File: config.mk
export PLATFORM = asap7
export DESIGN_NAME = leaf_mem_arbiter
export DESIGN_NICKNAME = d
export VERILOG_FILES = /design/src/rtl/acc_pkg.sv /design/src/rtl/rd_tag_pipe.sv /design/src/rtl/leaf_mem_arbiter.sv
export SDC_FILE = /design/constraint.sdc
export NUM_CORES = 1
export LEC_CHECK = 0
export ABC_AREA = 1
export BUFFER_PORTS_ARGS = -buffer_cell BUFx4_ASAP7_75t_R
export CAP_MARGIN = 40
export CORE_MARGIN = 2
export CORE_UTILIZATION = 50
export CORNER = WC
export DETAILED_ROUTE_END_ITERATION = 10
export GPL_ROUTABILITY_DRIVEN = 0
export HOLD_SLACK_MARGIN = 6.0
export PLACE_DENSITY = 0.93
export SYNTH_ARGS = -nofsm -noshare
export SYNTH_HDL_FRONTEND = slang
export SYNTH_HIERARCHICAL = 1
export SYNTH_MINIMUM_KEEP_SIZE = 0
export SYNTH_SLANG_ARGS = --single-unit
export TNS_END_PERCENT = 10
File: constraint.sdc
# times in ps, capacitances in fF
create_clock -name clk -period 860 [get_ports clk]
set_input_delay 0 -clock clk [delete_from_list [all_inputs] [get_ports clk]]
set_output_delay 0 -clock clk [all_outputs]
set_load 1 [all_outputs]
File: src/rtl/acc_pkg.sv
// Shared definitions for the accelerator leaf-bank logic: default bank geometry,
// requester owner encoding and the read-return tag carried alongside each access.
package acc_pkg;

  localparam int unsigned LEAF_ADDR_W = 6;
  localparam int unsigned LEAF_DATA_W = 64;

  localparam logic OWN_ACC = 1'b0;
  localparam logic OWN_WBS = 1'b1;

  typedef struct packed {
    logic valid;
    logic owner;
  } rd_tag_t;

endpackage

File: src/rtl/rd_tag_pipe.sv
// Latency-matched {valid, owner} shift register: a tag pushed with an access
// appears at tag_out exactly RD_LAT cycles later, aligned with the SRAM read data.
module rd_tag_pipe
  import acc_pkg::*;
#(
  parameter int unsigned RD_LAT = 1
) (
  input  logic    clk,
  input  logic    rst_n,
  input  rd_tag_t tag_in,
  output rd_tag_t tag_out
);

  rd_tag_t [RD_LAT-1:0] stage_r;

  // shift tags one stage per clock; reset discards anything in flight
  always_ff @(posedge clk or negedge rst_n) begin
    if (!rst_n) begin
      stage_r <= '0;
    end else begin
      stage_r[0] <= tag_in;
      for (int unsigned i = 1; i < RD_LAT; i++) begin
        stage_r[i] <= stage_r[i-1];
      end
    end
  end

  assign tag_out = stage_r[RD_LAT-1];

endmodule

File: src/rtl/leaf_mem_arbiter.sv
// Single-port leaf SRAM arbiter: accelerator has fixed priority, a starvation
// counter force-grants the debug port, and read data is routed back by tag.
module leaf_mem_arbiter
  import acc_pkg::*;
#(
  parameter int unsigned ADDR_W       = LEAF_ADDR_W,
  parameter int unsigned DATA_W       = LEAF_DATA_W,
  parameter int unsigned RD_LAT       = 1,
  parameter int unsigned STARVE_LIMIT = 4
) (
  input  logic              clk,
  input  logic              rst_n,
  input  logic              debug_en,
  input  logic              acc_req,
  input  logic              acc_we,
  input  logic [ADDR_W-1:0] acc_addr,
  input  logic [DATA_W-1:0] acc_wdata,
  output logic              acc_gnt,
  output logic              acc_rvalid,
  output logic [DATA_W-1:0] acc_rdata,
  input  logic              wbs_req,
  input  logic              wbs_we,
  input  logic [ADDR_W-1:0] wbs_addr,
  input  logic [DATA_W-1:0] wbs_wdata,
  output logic              wbs_gnt,
  output logic              wbs_rvalid,
  output logic [DATA_W-1:0] wbs_rdata,
  output logic              mem_csb,
  output logic              mem_web,
  output logic [ADDR_W-1:0] mem_addr,
  output logic [DATA_W-1:0] mem_wdata,
  input  logic [DATA_W-1:0] mem_rdata,
  output logic              starve_force
);

  localparam logic [3:0] LIMIT = 4'(STARVE_LIMIT);

  logic [3:0]        starve_cnt_r;
  logic [3:0]        starve_cnt_nxt_s;
  logic              wreq_s;
  logic              force_s;
  logic              wbs_gnt_s;
  logic              acc_gnt_s;
  rd_tag_t           push_tag_s;
  rd_tag_t           pop_tag_s;
  logic [DATA_W-1:0] acc_rdata_r;
  logic [DATA_W-1:0] wbs_rdata_r;

  // grant decision and SRAM drive; rst_n gating keeps the bank idle during reset
  always_comb begin
    wreq_s     = wbs_req & debug_en & rst_n;
    force_s    = wreq_s & (starve_cnt_r == LIMIT);
    wbs_gnt_s  = wreq_s & (~acc_req | force_s);
    acc_gnt_s  = acc_req & rst_n & ~wbs_gnt_s;
    mem_csb    = 1'b1;
    mem_web    = 1'b1;
    mem_addr   = '0;
    mem_wdata  = '0;
    push_tag_s = '0;
    if (wbs_gnt_s) begin
      mem_csb          = 1'b0;
      mem_web          = ~wbs_we;
      mem_addr         = wbs_addr;
      mem_wdata        = wbs_wdata;
      push_tag_s.valid = ~wbs_we;
      push_tag_s.owner = OWN_WBS;
    end else if (acc_gnt_s) begin
      mem_csb          = 1'b0;
      mem_web          = ~acc_we;
      mem_addr         = acc_addr;
      mem_wdata        = acc_wdata;
      push_tag_s.valid = ~acc_we;
      push_tag_s.owner = OWN_ACC;
    end else begin
      push_tag_s.owner = OWN_ACC;
    end
  end

  assign acc_gnt      = acc_gnt_s;
  assign wbs_gnt      = wbs_gnt_s;
  assign starve_force = force_s & wbs_gnt_s;

  // count consecutive denied debug cycles, saturating at the force threshold
  always_comb begin
    if (wbs_gnt_s || !wreq_s) begin
      starve_cnt_nxt_s = 4'd0;
    end else if (starve_cnt_r != LIMIT) begin
      starve_cnt_nxt_s = starve_cnt_r + 4'd1;
    end else begin
      starve_cnt_nxt_s = starve_cnt_r;
    end
  end

  // starvation counter register
  always_ff @(posedge clk or negedge rst_n) begin
    if (!rst_n) begin
      starve_cnt_r <= 4'd0;
    end else begin
      starve_cnt_r <= starve_cnt_nxt_s;
    end
  end

  rd_tag_pipe #(
    .RD_LAT (RD_LAT)
  ) u_rd_tag_pipe (
    .clk     (clk),
    .rst_n   (rst_n),
    .tag_in  (push_tag_s),
    .tag_out (pop_tag_s)
  );

  // return routing: the owner sees live SRAM data, the other side keeps its last word
  always_comb begin
    acc_rvalid = pop_tag_s.valid & (pop_tag_s.owner == OWN_ACC);
    wbs_rvalid = pop_tag_s.valid & (pop_tag_s.owner == OWN_WBS);
    if (acc_rvalid) begin
      acc_rdata = mem_rdata;
    end else begin
      acc_rdata = acc_rdata_r;
    end
    if (wbs_rvalid) begin
      wbs_rdata = mem_rdata;
    end else begin
      wbs_rdata = wbs_rdata_r;
    end
  end

  // hold the most recent read word per requester
  always_ff @(posedge clk or negedge rst_n) begin
    if (!rst_n) begin
      acc_rdata_r <= '0;
      wbs_rdata_r <= '0;
    end else begin
      if (acc_rvalid) begin
        acc_rdata_r <= mem_rdata;
      end
      if (wbs_rvalid) begin
        wbs_rdata_r <= mem_rdata;
      end
    end
  end

endmodule

==> results of run 1 <==
-- power by group through the flow --
| stage | clock, mW | sequential (mW) | combinational (mW) |
|---|---|---|---|
| floorplan | 0 | 0.156 | 0.0652 |
| global placement | 0 | 0.156 | 0.147 |
| detailed placement | 0 | 0.157 | 0.149 |
| CTS | 0.140 | 0.155 | 0.172 |
| global route | 0.149 | 0.158 | 0.194 |
| finish | 0.145 | 0.158 | 0.189 |
-- sequential cells by signal, indices dropped and copies added (netlist names) --
name	cells
u_rd_tag_pipe/tag_out	2
starve_cnt_r	4
acc_rdata_r	64
wbs_rdata_r	64
-- per-layer routing --
| metal | share of wire, % | vias up | wire length, µm | global-route usage [%] |
|---|---|---|---|---|
| M4 | 22 | 347 | 1090 | 13.2 |
| M6 | 0 | 0 | 0 | 0 |
| M1 | - | 3548 | - | - |
| M5 | 9.6 | 6 | 478 | 9.27 |
| M7 | 0 | - | 0 | 0 |
| M2 | 23 | 5423 | 1130 | 27.3 |
| M3 | 46 | 1606 | 2290 | 32.4 |
-- cell type report --
class,count,area (µm²)
Clock inverter,9,1.01
Tap cell,100,2.92
Inverter,10,0.525
Timing Repair Buffer,739,66.2
Fill cell,496,13.7
Clock buffer,22,4.13
Sequential cell,134,50.8
Tie cell,134,5.86
Multi-Input combinational cell,421,38.6
-- placed cells by master (no fill, tap or decap), types with 2 or more instances in the layout --
master,count
BUFx4,415
BUFx2,321
NOR2x1,136
DFFASRHQNx1,134
TIEHIx1,134
AO21x1,131
AND2x2,71
AO21x2,67
BUFx10,19
INVx1,6
INVx3,5
OAI21x1,3
INVx4,3
BUFx5,3
INVx2,2
NOR2x2,2
OR2x2,2
NAND2x1,2
INVx5,2
BUFx3,2
-- path summary, 6_finish.rpt --
| kind | start | end | slack, ps |
|---|---|---|---|
| hold reg to reg | wbs_rdata_r[38]$_DFF_PN0_ | wbs_rdata_r[38]$_DFF_PN0_ | 112 |
| setup / recovery | starve_cnt_r[0]$_DFF_PN0_ | mem_addr[0] | 185 |
| hold / removal | mem_rdata[61] | acc_rdata_r[61]$_DFF_PN0_ | 10 |
| min in group asynchronous | rst_n | acc_rdata_r[2]$_DFF_PN0_ | 21 |
| setup reg to reg | u_rd_tag_pipe/tag_out[1]$_DFF_PN0_ | wbs_rdata_r[45]$_DFF_PN0_ | 330 |
| max in group asynchronous | rst_n | wbs_rdata_r[49]$_DFF_PN0_ | 763 |
-- worst max-delay path, delay by kind of cell (launching register included) --
| family | cells | cell delay [ps] |
|---|---|---|
| and+or+nand+nor | 3 | 195 |
| buffers and inverters | 2 | 153 |
| DFF | 1 | 108 |
| AOI/OAI and AO/OA | 2 | 88 |
-- logic make-up (layout without fill, tap and decap cells) --
group | count (synthesis) | count (layout) | synth area share [%]
other | 2 | 134 | 0.0931
AND/OR/NAND/NOR | 217 | 217 | 20.7
buffers and inverters | 53 | 780 | 4.84
flip-flops | 134 | 134 | 54.0
XOR/XNOR | 2 | 2 | 0.341
AO/OA/AOI/OAI | 202 | 202 | 20.0
-- through the flow --
step           power, mW  instances
2_1_floorplan      0.221        742
3_3_place_gp       0.303       1223
6_report           0.492       1569
3_5_place_dp       0.306       1223
4_1_cts            0.467       1508
5_1_grt            0.501       1569
==> summary.txt, run 1 <==
Synthesis
  – Yosys top cell by area: DFFASRHQNx1
  – Yosys reg bits: 134
  – Largest cells by area after synthesis: DFFASRHQNx1, NOR2x1, AO21x1
  – Primary FF master, synth: DFFASRHQNx1
  – Synth top area share: 54.0%
  – Mapped Cells: 610
  – Most common cell in the synthesized netlist: NOR2x1
  – Yosys cell types: 25
  – Synthesized area: 94.0 µm²
  – Mean post-synth cell area: 0.154 µm²
  – Post-synth ARST share: 100%
  – Yosys warnings: 33
  – Commonest cells post-synth: NOR2x1, DFFASRHQNx1, AO21x1, AND2x2, AO21x2
  – Sequential area share after synthesis: 54.0%

Clocking
  – CTS tree: done
  – CTS Hold Bufs: 254
  – Worst-case clock buffer depth: 2
  – Clock transition at path regs: 22 ps
  – Total CTS buffers: 17
  – Postcts setup bufs: 0
  – Clk root buf: BUFx4
  – PostCTS Resize Cnt: 0
  – Worst-Skew Late Latency: 124 ps
  – Clock sink total: 134
  – H-tree Lvls: 4

Floorplanning
  – Initial Util: 51.2%
  – Chip height: 17.7 µm
  – Full die area: 314 µm²
  – Die W: 17.7 µm
  – I/O pin total: 416
  – Core area: 184 µm²
  – Rows: 50

GRT
  – First-pass GRT wire length: 6310 µm
  – Maximum number of pins on one net before global-route repair: 79
  – Global route total overflow: 0
  – Vias in the first global route: 9633
  – GRT Total Usage: 16.5%

Layout
  – Design Area, Final: 170 µm²
  – Share of layout cells above drive strength 1: 62.7%
  – ANT cells: 0
  – Nets: 1668
  – Area Growth Syn to Fin: 80.8%
  – Fin util: 92.5%

Worst setup path
  – Slowest cell on crit path: NOR2x2
  – Critical path type: register to output pin
  – CP Max Fanout: 51
  – Setup crit end kind: output pin
  – Cell Chain, Critical Path: AND2x4, NAND2x2, OAI21x1, NOR2x2, BUFx2, AO21x2, BUFx4
  – Max stage delay on crit path: 125 ps
  – Reg2Reg Depth: 6
  – CP arrival: 675 ps
  – Worst EP required: 860 ps
  – Crit start category: register

STA
  – Setup TNS Final: 0 ps
  – RSZ-0062 raised after global routing: false
  – Worst hold slack: 10.3 ps
  – Relative slew slack: 4.26%
  – Measured slew at the worst slew-check pin: 306 ps
  – Final Critical Period: 675 ps
  – Worst Slack Setup Final: 185 ps
  – Final setup fails: 0
  – Max-slew violation count: 0
  – Tcrit/Tclk final: 78.5%
  – F_max: 1480 MHz
  – Final Skew: 7.21 ps
  – Final Hold Vio Count: 0

Power
  – Switching Share: 31.1%
  – Seq pwr share: 32.1%
  – PD cells: 2890 nW/µm²
  – Clock share of power: 29.4%
  – Lkg Pwr: 2250 nW
  – P_sw: 153 µW
  – Internal: 337 µW
  – Combinational share of power: 38.5%
  – Max rail drop VDD: 0.00172 V

Routing
  – Drt pass-1 iters: 4
  – Final WL: 4990 µm
  – Vias: 10900
  – DRC Markers: 0
  – Vias per cell: 6.97
  – DRT antenna net count: 0
  – First DRT Iteration DRCs: 300
  – Avg WL per Cell: 3.18 µm

Place
  – HPWL after detailed placement: 2770 µm
  – Port buffer count: 415
  – Placed inst area: 142 µm²
  – Setup WS pre-CTS: 322 ps

Worst hold path
  – Hold Path Class: primary input to register
  – Hold depth: 5

Flow run
  – Max_cap viols: 0

Run status
  – Status: completed
(Power assumes the default switching activity.)
==> inputs of run 2 (changes only) <==
--- a/config.mk
+++ b/config.mk
@@ -9,12 +9,12 @@
 export BUFFER_PORTS_ARGS = -buffer_cell BUFx4_ASAP7_75t_R
 export CAP_MARGIN = 40
 export CORE_MARGIN = 2
-export CORE_UTILIZATION = 50
+export CORE_UTILIZATION = 46
 export CORNER = WC
 export DETAILED_ROUTE_END_ITERATION = 10
 export GPL_ROUTABILITY_DRIVEN = 0
 export HOLD_SLACK_MARGIN = 6.0
-export PLACE_DENSITY = 0.93
+export PLACE_DENSITY = 0.87
 export SYNTH_ARGS = -nofsm -noshare
 export SYNTH_HDL_FRONTEND = slang
 export SYNTH_HIERARCHICAL = 1
==> constraint.sdc (replaced) <==
# times in ps, capacitances in fF
create_clock -name clk -period 690 [get_ports clk]
set_input_delay 0 -clock clk [delete_from_list [all_inputs] [get_ports clk]]
set_output_delay 0 -clock clk [all_outputs]
set_load 1 [all_outputs]
==> run 2 against run 1 <==
  * Clock-buffer cell count shrank 3
  * Critical path depth grew 1
  * Combinational power grew 21%
  * Clock power grew 24%
  * Core utilization shrank 7.0 points
  * Hold slack lost 3.1 ps
==> summary.txt, run 2 (same netlist as run 1, synthesis figures left out) <==
Routing
  – DRT antenna net count: 0 (unchanged)
  – DRC Markers: 0 (unchanged)
  – Vias: 10200 (-6.7%)
  – Drt pass-1 iters: 4 (unchanged)
  – Final WL: 4350 µm (-13%)
  – Avg WL per Cell: 2.77 µm (-13%)
  – First DRT Iteration DRCs: 271 (-9.7%)
  – Vias per cell: 6.50 (-6.7%)

Worst setup path
  – Slowest cell on crit path: DFFASRHQNx1
  – Reg2Reg Depth: 10 (+4)
  – CP Buf/Inv Count: 3 (+1)
  – Cell Chain, Critical Path: INVx2, NOR2x2, NAND2x2, OAI21x1, NOR2x2, BUFx5, AO21x2, BUFx4
  – Setup slack, reg-to-reg: 212 ps (-118 ps)
  – Critical Path End: mem_wdata[7]
  – Worst path depth: 8 (+1)
  – R2R Path Start: starve_cnt_r[3]$_DFF_PN0_
  – FF-to-FF End: u_rd_tag_pipe/tag_out[1]$_DFF_PN0_
  – CP most frequent cell: NOR2x2
  – CP Max Fanout: 41 (-20%)
  – Critical path origin: starve_cnt_r[3]$_DFF_PN0_
  – Setup crit end kind: output pin
  – Worst EP required: 690 ps (-170 ps)
  – Delay-heaviest family, CP: buffers and inverters
  – Critical path type: register to output pin
  – Max stage delay on crit path: 104 ps (-21 ps)
  – Crit start category: register
  – CP arrival: 635 ps (-40 ps)

Place
  – Port buffer count: 415 (unchanged)
  – HPWL after detailed placement: 2710 µm (-2.0%)

Layout
  – Nets: 1663 (-0.30%)
  – Share of layout cells above drive strength 1: 62.6% (-0.10 points)
  – Commonest non-fill, non-tap cell in the layout: BUFx4
  – Fill cells: 662 (+33%)
  – ANT cells: 0 (unchanged)
  – Most frequent cells in the layout: BUFx4, BUFx2, NOR2x1, DFFASRHQNx1, TIEHIx1
  – Area Growth Syn to Fin: 81.5%
  – Biggest regs: acc_rdata_r x64, wbs_rdata_r x64, starve_cnt_r x4

Clocking
  – Clock sink total: 134 (unchanged)
  – Clock transition at path regs: 23 ps (about the same)
  – H-tree Lvls: 4 (unchanged)
  – Postcts setup bufs: 0 (unchanged)
  – CTS tree: done
  – Worst-Skew Late Latency: 124 ps (about the same)
  – CTS Hold Bufs: 253 (-0.39%)
  – Worst-case clock buffer depth: 2 (unchanged)
  – Total CTS buffers: 17 (unchanged)
  – Clk root buf: BUFx4

Run status
  – Status: completed

Power
  – Lkg Pwr: 2260 nW (about the same)
  – PD cells: 3540 nW/µm² (+22%)
  – Max rail drop VDD: 0.00227 V (+32%)

STA
  – Setup TNS Final: 0 ps (unchanged)
  – Relative slew slack: 5.65% (+1.4 points)
  – F_max: 1580 MHz
  – Max-slew violation count: 0 (unchanged)
  – Final Critical Period: 635 ps
  – Final Skew: 10.6 ps (+3.44 ps)
  – RSZ-0062 raised after global routing: false
  – Worst hold slack: 7.14 ps (-3.11 ps)
  – Final setup fails: 0 (unchanged)
  – Measured slew at the worst slew-check pin: 302 ps (-4.45 ps)
  – Final Hold Vio Count: 0 (unchanged)
  – Tcrit/Tclk final: 92.0%

Worst hold path
  – Hold Path Class: primary input to register

GRT
  – First-pass GRT wire length: 5810 µm (-7.9%)
  – Maximum number of pins on one net before global-route repair: 88 (+11%)
  – Global route total overflow: 0 (unchanged)
  – Vias in the first global route: 9501 (-1.4%)
  – GRT Total Usage: 14.0% (-2.5 points)

Floorplanning
  – Full die area: 335 µm² (+6.7%)
  – Die W: 18.3 µm (+3.3%)
  – Rows: 52 (+4.0%)
  – Core area: 199 µm² (+8.5%)
  – I/O pin total: 416 (unchanged)
  – Initial Util: 47.1% (-4.0 points)
  – Chip height: 18.3 µm (+3.3%)

Flow run
  – Max_cap viols: 0 (unchanged)
[run 2: cell count changes in the layout (fill, tap and decap cells not counted), sizes merged]
cell     change
BUF          -8
CKINVDC      +3
INV          +1
[run 2: stage by stage]
stage | setup slack (ps) | util, % | total power [mW] | cells | instance area (µm²)
2_1_floorplan | 340 | - | 0.275 | 742 | 99.8
3_3_place_gp | 196 | 71.2 | 0.378 | 1226 | 142
3_5_place_dp | 193 | 71.2 | 0.380 | 1226 | 142
4_1_cts | 59.6 | 83.5 | 0.584 | 1511 | 166
5_1_grt | 22.0 | 85.6 | 0.617 | 1569 | 171
6_report | 55.2 | 85.6 | 0.604 | 1569 | 171
[run 2: how the worst min path moves through the flow]
stage                             start                            endpoint  depth (start not counted)
after global placement           acc_we  u_rd_tag_pipe/tag_out[1]$_DFF_PN0_                          2
after global routing      mem_rdata[48]           wbs_rdata_r[48]$_DFF_PN0_                          5
after floorplan                   rst_n            acc_rdata_r[0]$_DFF_PN0_                          0
after CTS                 mem_rdata[25]           acc_rdata_r[25]$_DFF_PN0_                          2
after detailed placement          rst_n           wbs_rdata_r[33]$_DFF_PN0_                          1
final                     mem_rdata[48]           wbs_rdata_r[48]$_DFF_PN0_                          5
[run 2: power by group]
| group | leakage (nW) | switching, mW | internal (mW) |
|---|---|---|---|
| logic | 1870 | 0.0881 | 0.139 |
| registers | 289 | 0.0157 | 0.179 |
| clock network | 98.0 | 0.0850 | 0.0951 |
[run 2: metal layers]
layer / track usage [%] / wire length, µm / vias to the layer above
M4: 11.7 / 881 / 230
M3: 27.4 / 2060 / 1238
M5: 7.20 / 323 / 2
M7: 0 / 0 / -
M1: - / - / 3539
M6: 0 / 3 / 0
M2: 23.3 / 1080 / 5189
[run 2: final cells by class]
| class | count | area [µm²] | share of cell area [%] |
|---|---|---|---|
| multi-input combinational | 421 | 38.6 | 22.6 |
| clock inverter | 13 | 2.26 | 1.32 |
| tap | 104 | 3.03 | 1.78 |
| timing repair buffer | 734 | 66.0 | 38.7 |
| inverter | 10 | 0.525 | 0.308 |
| clock buffer | 19 | 3.62 | 2.12 |
| tie | 134 | 5.86 | 3.43 |
| sequential | 134 | 50.8 | 29.8 |
[run 2: worst reg2reg max path, stage by stage, from the launching register on]
cell	delay, ps
DFFASRHQNx1	104
INVx2	25
NOR2x2	20
NAND2x2	28
OAI21x1	32
NOR2x2	102
INVx2	32
OAI21x1	22
BUFx2	29
BUFx2	24
BUFx2	23
==> inputs of run 3 (changes only) <==
--- a/config.mk
+++ b/config.mk
@@ -5,11 +5,11 @@
 export SDC_FILE = /design/constraint.sdc
 export NUM_CORES = 1
 export LEC_CHECK = 0
-export ABC_AREA = 1
 export BUFFER_PORTS_ARGS = -buffer_cell BUFx4_ASAP7_75t_R
 export CAP_MARGIN = 40
+export CORE_ASPECT_RATIO = 2
 export CORE_MARGIN = 2
-export CORE_UTILIZATION = 46
+export CORE_UTILIZATION = 47
 export CORNER = WC
 export DETAILED_ROUTE_END_ITERATION = 10
 export GPL_ROUTABILITY_DRIVEN = 0
==> run 3 against run 2 <==
  * Critical endpoint is now acc_rdata[60]
  * Highest routed layer is now M5
  * Critical path type unchanged
  * Core utilization fell by 5.1 points
  * Global-route usage fell by 0.61 points
  * Routed wire length fell by 4.9%
==> summary.txt, run 3 <==
Run status
  – Status: completed

Clocking
  – H-tree Lvls: 4 (unchanged)
  – Total CTS buffers: 17 (unchanged)
  – Clock transition at path regs: 22 ps (about the same)
  – Clock sink total: 134 (unchanged)
  – CTS Hold Bufs: 249 (-1.6%)
  – Clk root buf: BUFx4
  – Postcts setup bufs: 0 (unchanged)
  – Worst-Skew Late Latency: 124 ps (about the same)
  – CTS tree: done
  – Worst-case clock buffer depth: 2 (unchanged)

Power
  – PD cells: 4030 nW/µm² (+14%)
  – Final Power: 673 µW (+12%)
  – Internal: 486 µW (+18%)
  – Lkg Pwr: 1970 nW (-13%)
  – Clock share of power: 27.4% (-2.5 points)
  – Max rail drop VDD: 0.00371 V (+63%)
  – Switching Share: 27.6% (-3.7 points)
  – Combinational share of power: 39.3% (+1.4 points)
  – P_sw: 186 µW (-1.7%)
  – Seq pwr share: 33.3% (+1.0 points)

Layout
  – Fin util: 80.5% (-5.1 points)
  – Share of layout cells above drive strength 1: 60.9% (-1.7 points)
  – Most frequent cells in the layout: BUFx4, BUFx2, DFFASRHQNx1, TIEHIx1, OA21x2
  – ANT cells: 0 (unchanged)
  – Nets: 1603 (-3.6%)
  – Commonest non-fill, non-tap cell in the layout: BUFx4
  – Area Growth Syn to Fin: 66.5%
  – Biggest regs: acc_rdata_r x64, wbs_rdata_r x64, starve_cnt_r x4
  – Design Area, Final: 167 µm² (-2.0%)

Floorplanning
  – Die W: 14.3 µm (-22%)
  – Chip height: 24.7 µm (+35%)
  – Core area: 208 µm² (+4.2%)
  – Initial Util: 48.3% (+1.2 points)
  – Rows: 75 (+44%)
  – I/O pin total: 416 (unchanged)
  – Full die area: 354 µm² (+5.7%)

Routing
  – Vias per cell: 6.73 (+3.5%)
  – DRT antenna net count: 0 (unchanged)
  – Vias: 10500 (+2.5%)
  – Drt pass-1 iters: 4 (unchanged)
  – DRC Markers: 0 (unchanged)
  – Final WL: 4140 µm (-4.9%)
  – First DRT Iteration DRCs: 267 (-1.5%)
  – Avg WL per Cell: 2.66 µm (-4.0%)

GRT
  – GRT Total Usage: 13.4% (-0.61 points)
  – Maximum number of pins on one net before global-route repair: 79 (-10%)
  – Global route total overflow: 0 (unchanged)
  – First-pass GRT wire length: 5910 µm (+1.7%)
  – Vias in the first global route: 9779 (+2.9%)

STA
  – F_max: 1550 MHz (-1.5%)
  – Relative slew slack: 3.15% (-2.5 points)
  – Worst Slack Setup Final: 45.7 ps (-9.49 ps)
  – Final Hold Vio Count: 0 (unchanged)
  – Final Skew: 8.12 ps (-2.53 ps)
  – Measured slew at the worst slew-check pin: 310 ps (+7.99 ps)
  – Final Critical Period: 644 ps (+9.49 ps)
  – Final setup fails: 0 (unchanged)
  – RSZ-0062 raised after global routing: false
  – Tcrit/Tclk final: 93.4% (+1.4 points)
  – Setup TNS Final: 0 ps (unchanged)
  – Max-slew violation count: 0 (unchanged)

Synthesis
  – Post-synth ARST share: 100% (unchanged)
  – Most common cell in the synthesized netlist: DFFASRHQNx1
  – Sequential area share after synthesis: 50.6% (-3.5 points)
  – Yosys cell types: 23 (-8.0%)
  – Commonest cells post-synth: DFFASRHQNx1, OA21x2, AO32x1, BUFx3, INVx1
  – Mean post-synth cell area: 0.147 µm² (-4.9%)
  – Yosys top cell by area: DFFASRHQNx1
  – Synthesized area: 100 µm² (+6.8%)
  – Yosys reg bits: 134 (unchanged)
  – Primary FF master, synth: DFFASRHQNx1
  – Synth top area share: 50.6% (-3.5 points)
  – Mapped Cells: 685 (+12%)
  – Largest cells by area after synthesis: DFFASRHQNx1, OA21x2, AO32x1
  – Yosys warnings: 33 (unchanged)

Worst setup path
  – CP arrival: 644 ps (+9 ps)
  – FF-to-FF End: wbs_rdata_r[40]$_DFF_PN0_
  – Crit start category: register
  – CP Max Fanout: 61 (+49%)
  – Critical path origin: u_rd_tag_pipe/tag_out[0]$_DFF_PN0_
  – Setup slack, reg-to-reg: 170 ps (-42 ps)
  – Worst EP required: 690 ps (about the same)
  – R2R Path Start: u_rd_tag_pipe/tag_out[0]$_DFF_PN0_
  – Reg2Reg Depth: 6 (-4)
  – Setup crit end kind: output pin
  – Critical path type: register to output pin

Place
  – Placed inst area: 143 µm² (+0.72%)
  – Setup WS pre-CTS: 213 ps (+20.6 ps)
  – HPWL after detailed placement: 2820 µm (+3.8%)
  – Port buffer count: 415 (unchanged)

Flow run
  – Max_cap viols: 0 (unchanged)

Worst hold path
  – Hold Path Class: primary input to async pin
[run 3: cell type report]
class / instances / area [µm²]
Inverter: 70 / 3.13
Sequential cell: 134 / 50.8
Clock inverter: 5 / 0.408
Tap cell: 150 / 4.37
Multi-Input combinational cell: 350 / 35.3
Clock buffer: 26 / 4.83
Fill cell: 733 / 40.6
Timing Repair Buffer: 685 / 62.5
Tie cell: 134 / 5.86
[run 3: cells by family after synthesis]
family / share of synthesized area, %
AO/OA/AOI/OAI: 21.9
AND/OR/NAND/NOR: 12.9
XOR/XNOR: 0.319
flip-flops: 50.6
other: 0.0871
buffers and inverters: 14.2
[run 3: worst max-delay path by stage]
stage          cells after the start                                 end
3_5_place_dp                       6                       wbs_rdata[40]
6_report                           5                       acc_rdata[60]
4_1_cts                            6                       wbs_rdata[40]
5_1_grt                            5                       acc_rdata[10]
2_1_floorplan                      4  u_rd_tag_pipe/tag_out[1]$_DFF_PN0_
3_3_place_gp                       6                       wbs_rdata[40]
[run 3: layer usage]
metal	routed length, µm	global-route usage [%]
M4	807	11.1
M7	0	0
M6	0	0
M3	2000	27.5
M2	1060	21.8
M5	267	5.65
[run 3: through the flow]
stage / hold WS [ps] / instances
after floorplan: -28.2 / 817
after global placement: 35.2 / 1265
after detailed placement: 35.4 / 1265
after CTS: 6.06 / 1545
after global routing: 7.16 / 1554
final: 9.74 / 1554
[run 3: power by group through the flow]
stage          registers [mW]  clock network (mW)  logic (mW)
2_1_floorplan           0.224                   0       0.108
3_3_place_gp            0.225                   0       0.220
3_5_place_dp            0.225                   0       0.222
4_1_cts                 0.223               0.184       0.258
5_1_grt                 0.225               0.191       0.275
6_report                0.224               0.185       0.265
[run 3: critical path: stages (launching register included)]
cell and delay (ps):
DFFASRHQNx1 98, INVx3 73, NOR2x1 67, BUFx3 91, OA21x2 82, BUFx4 46
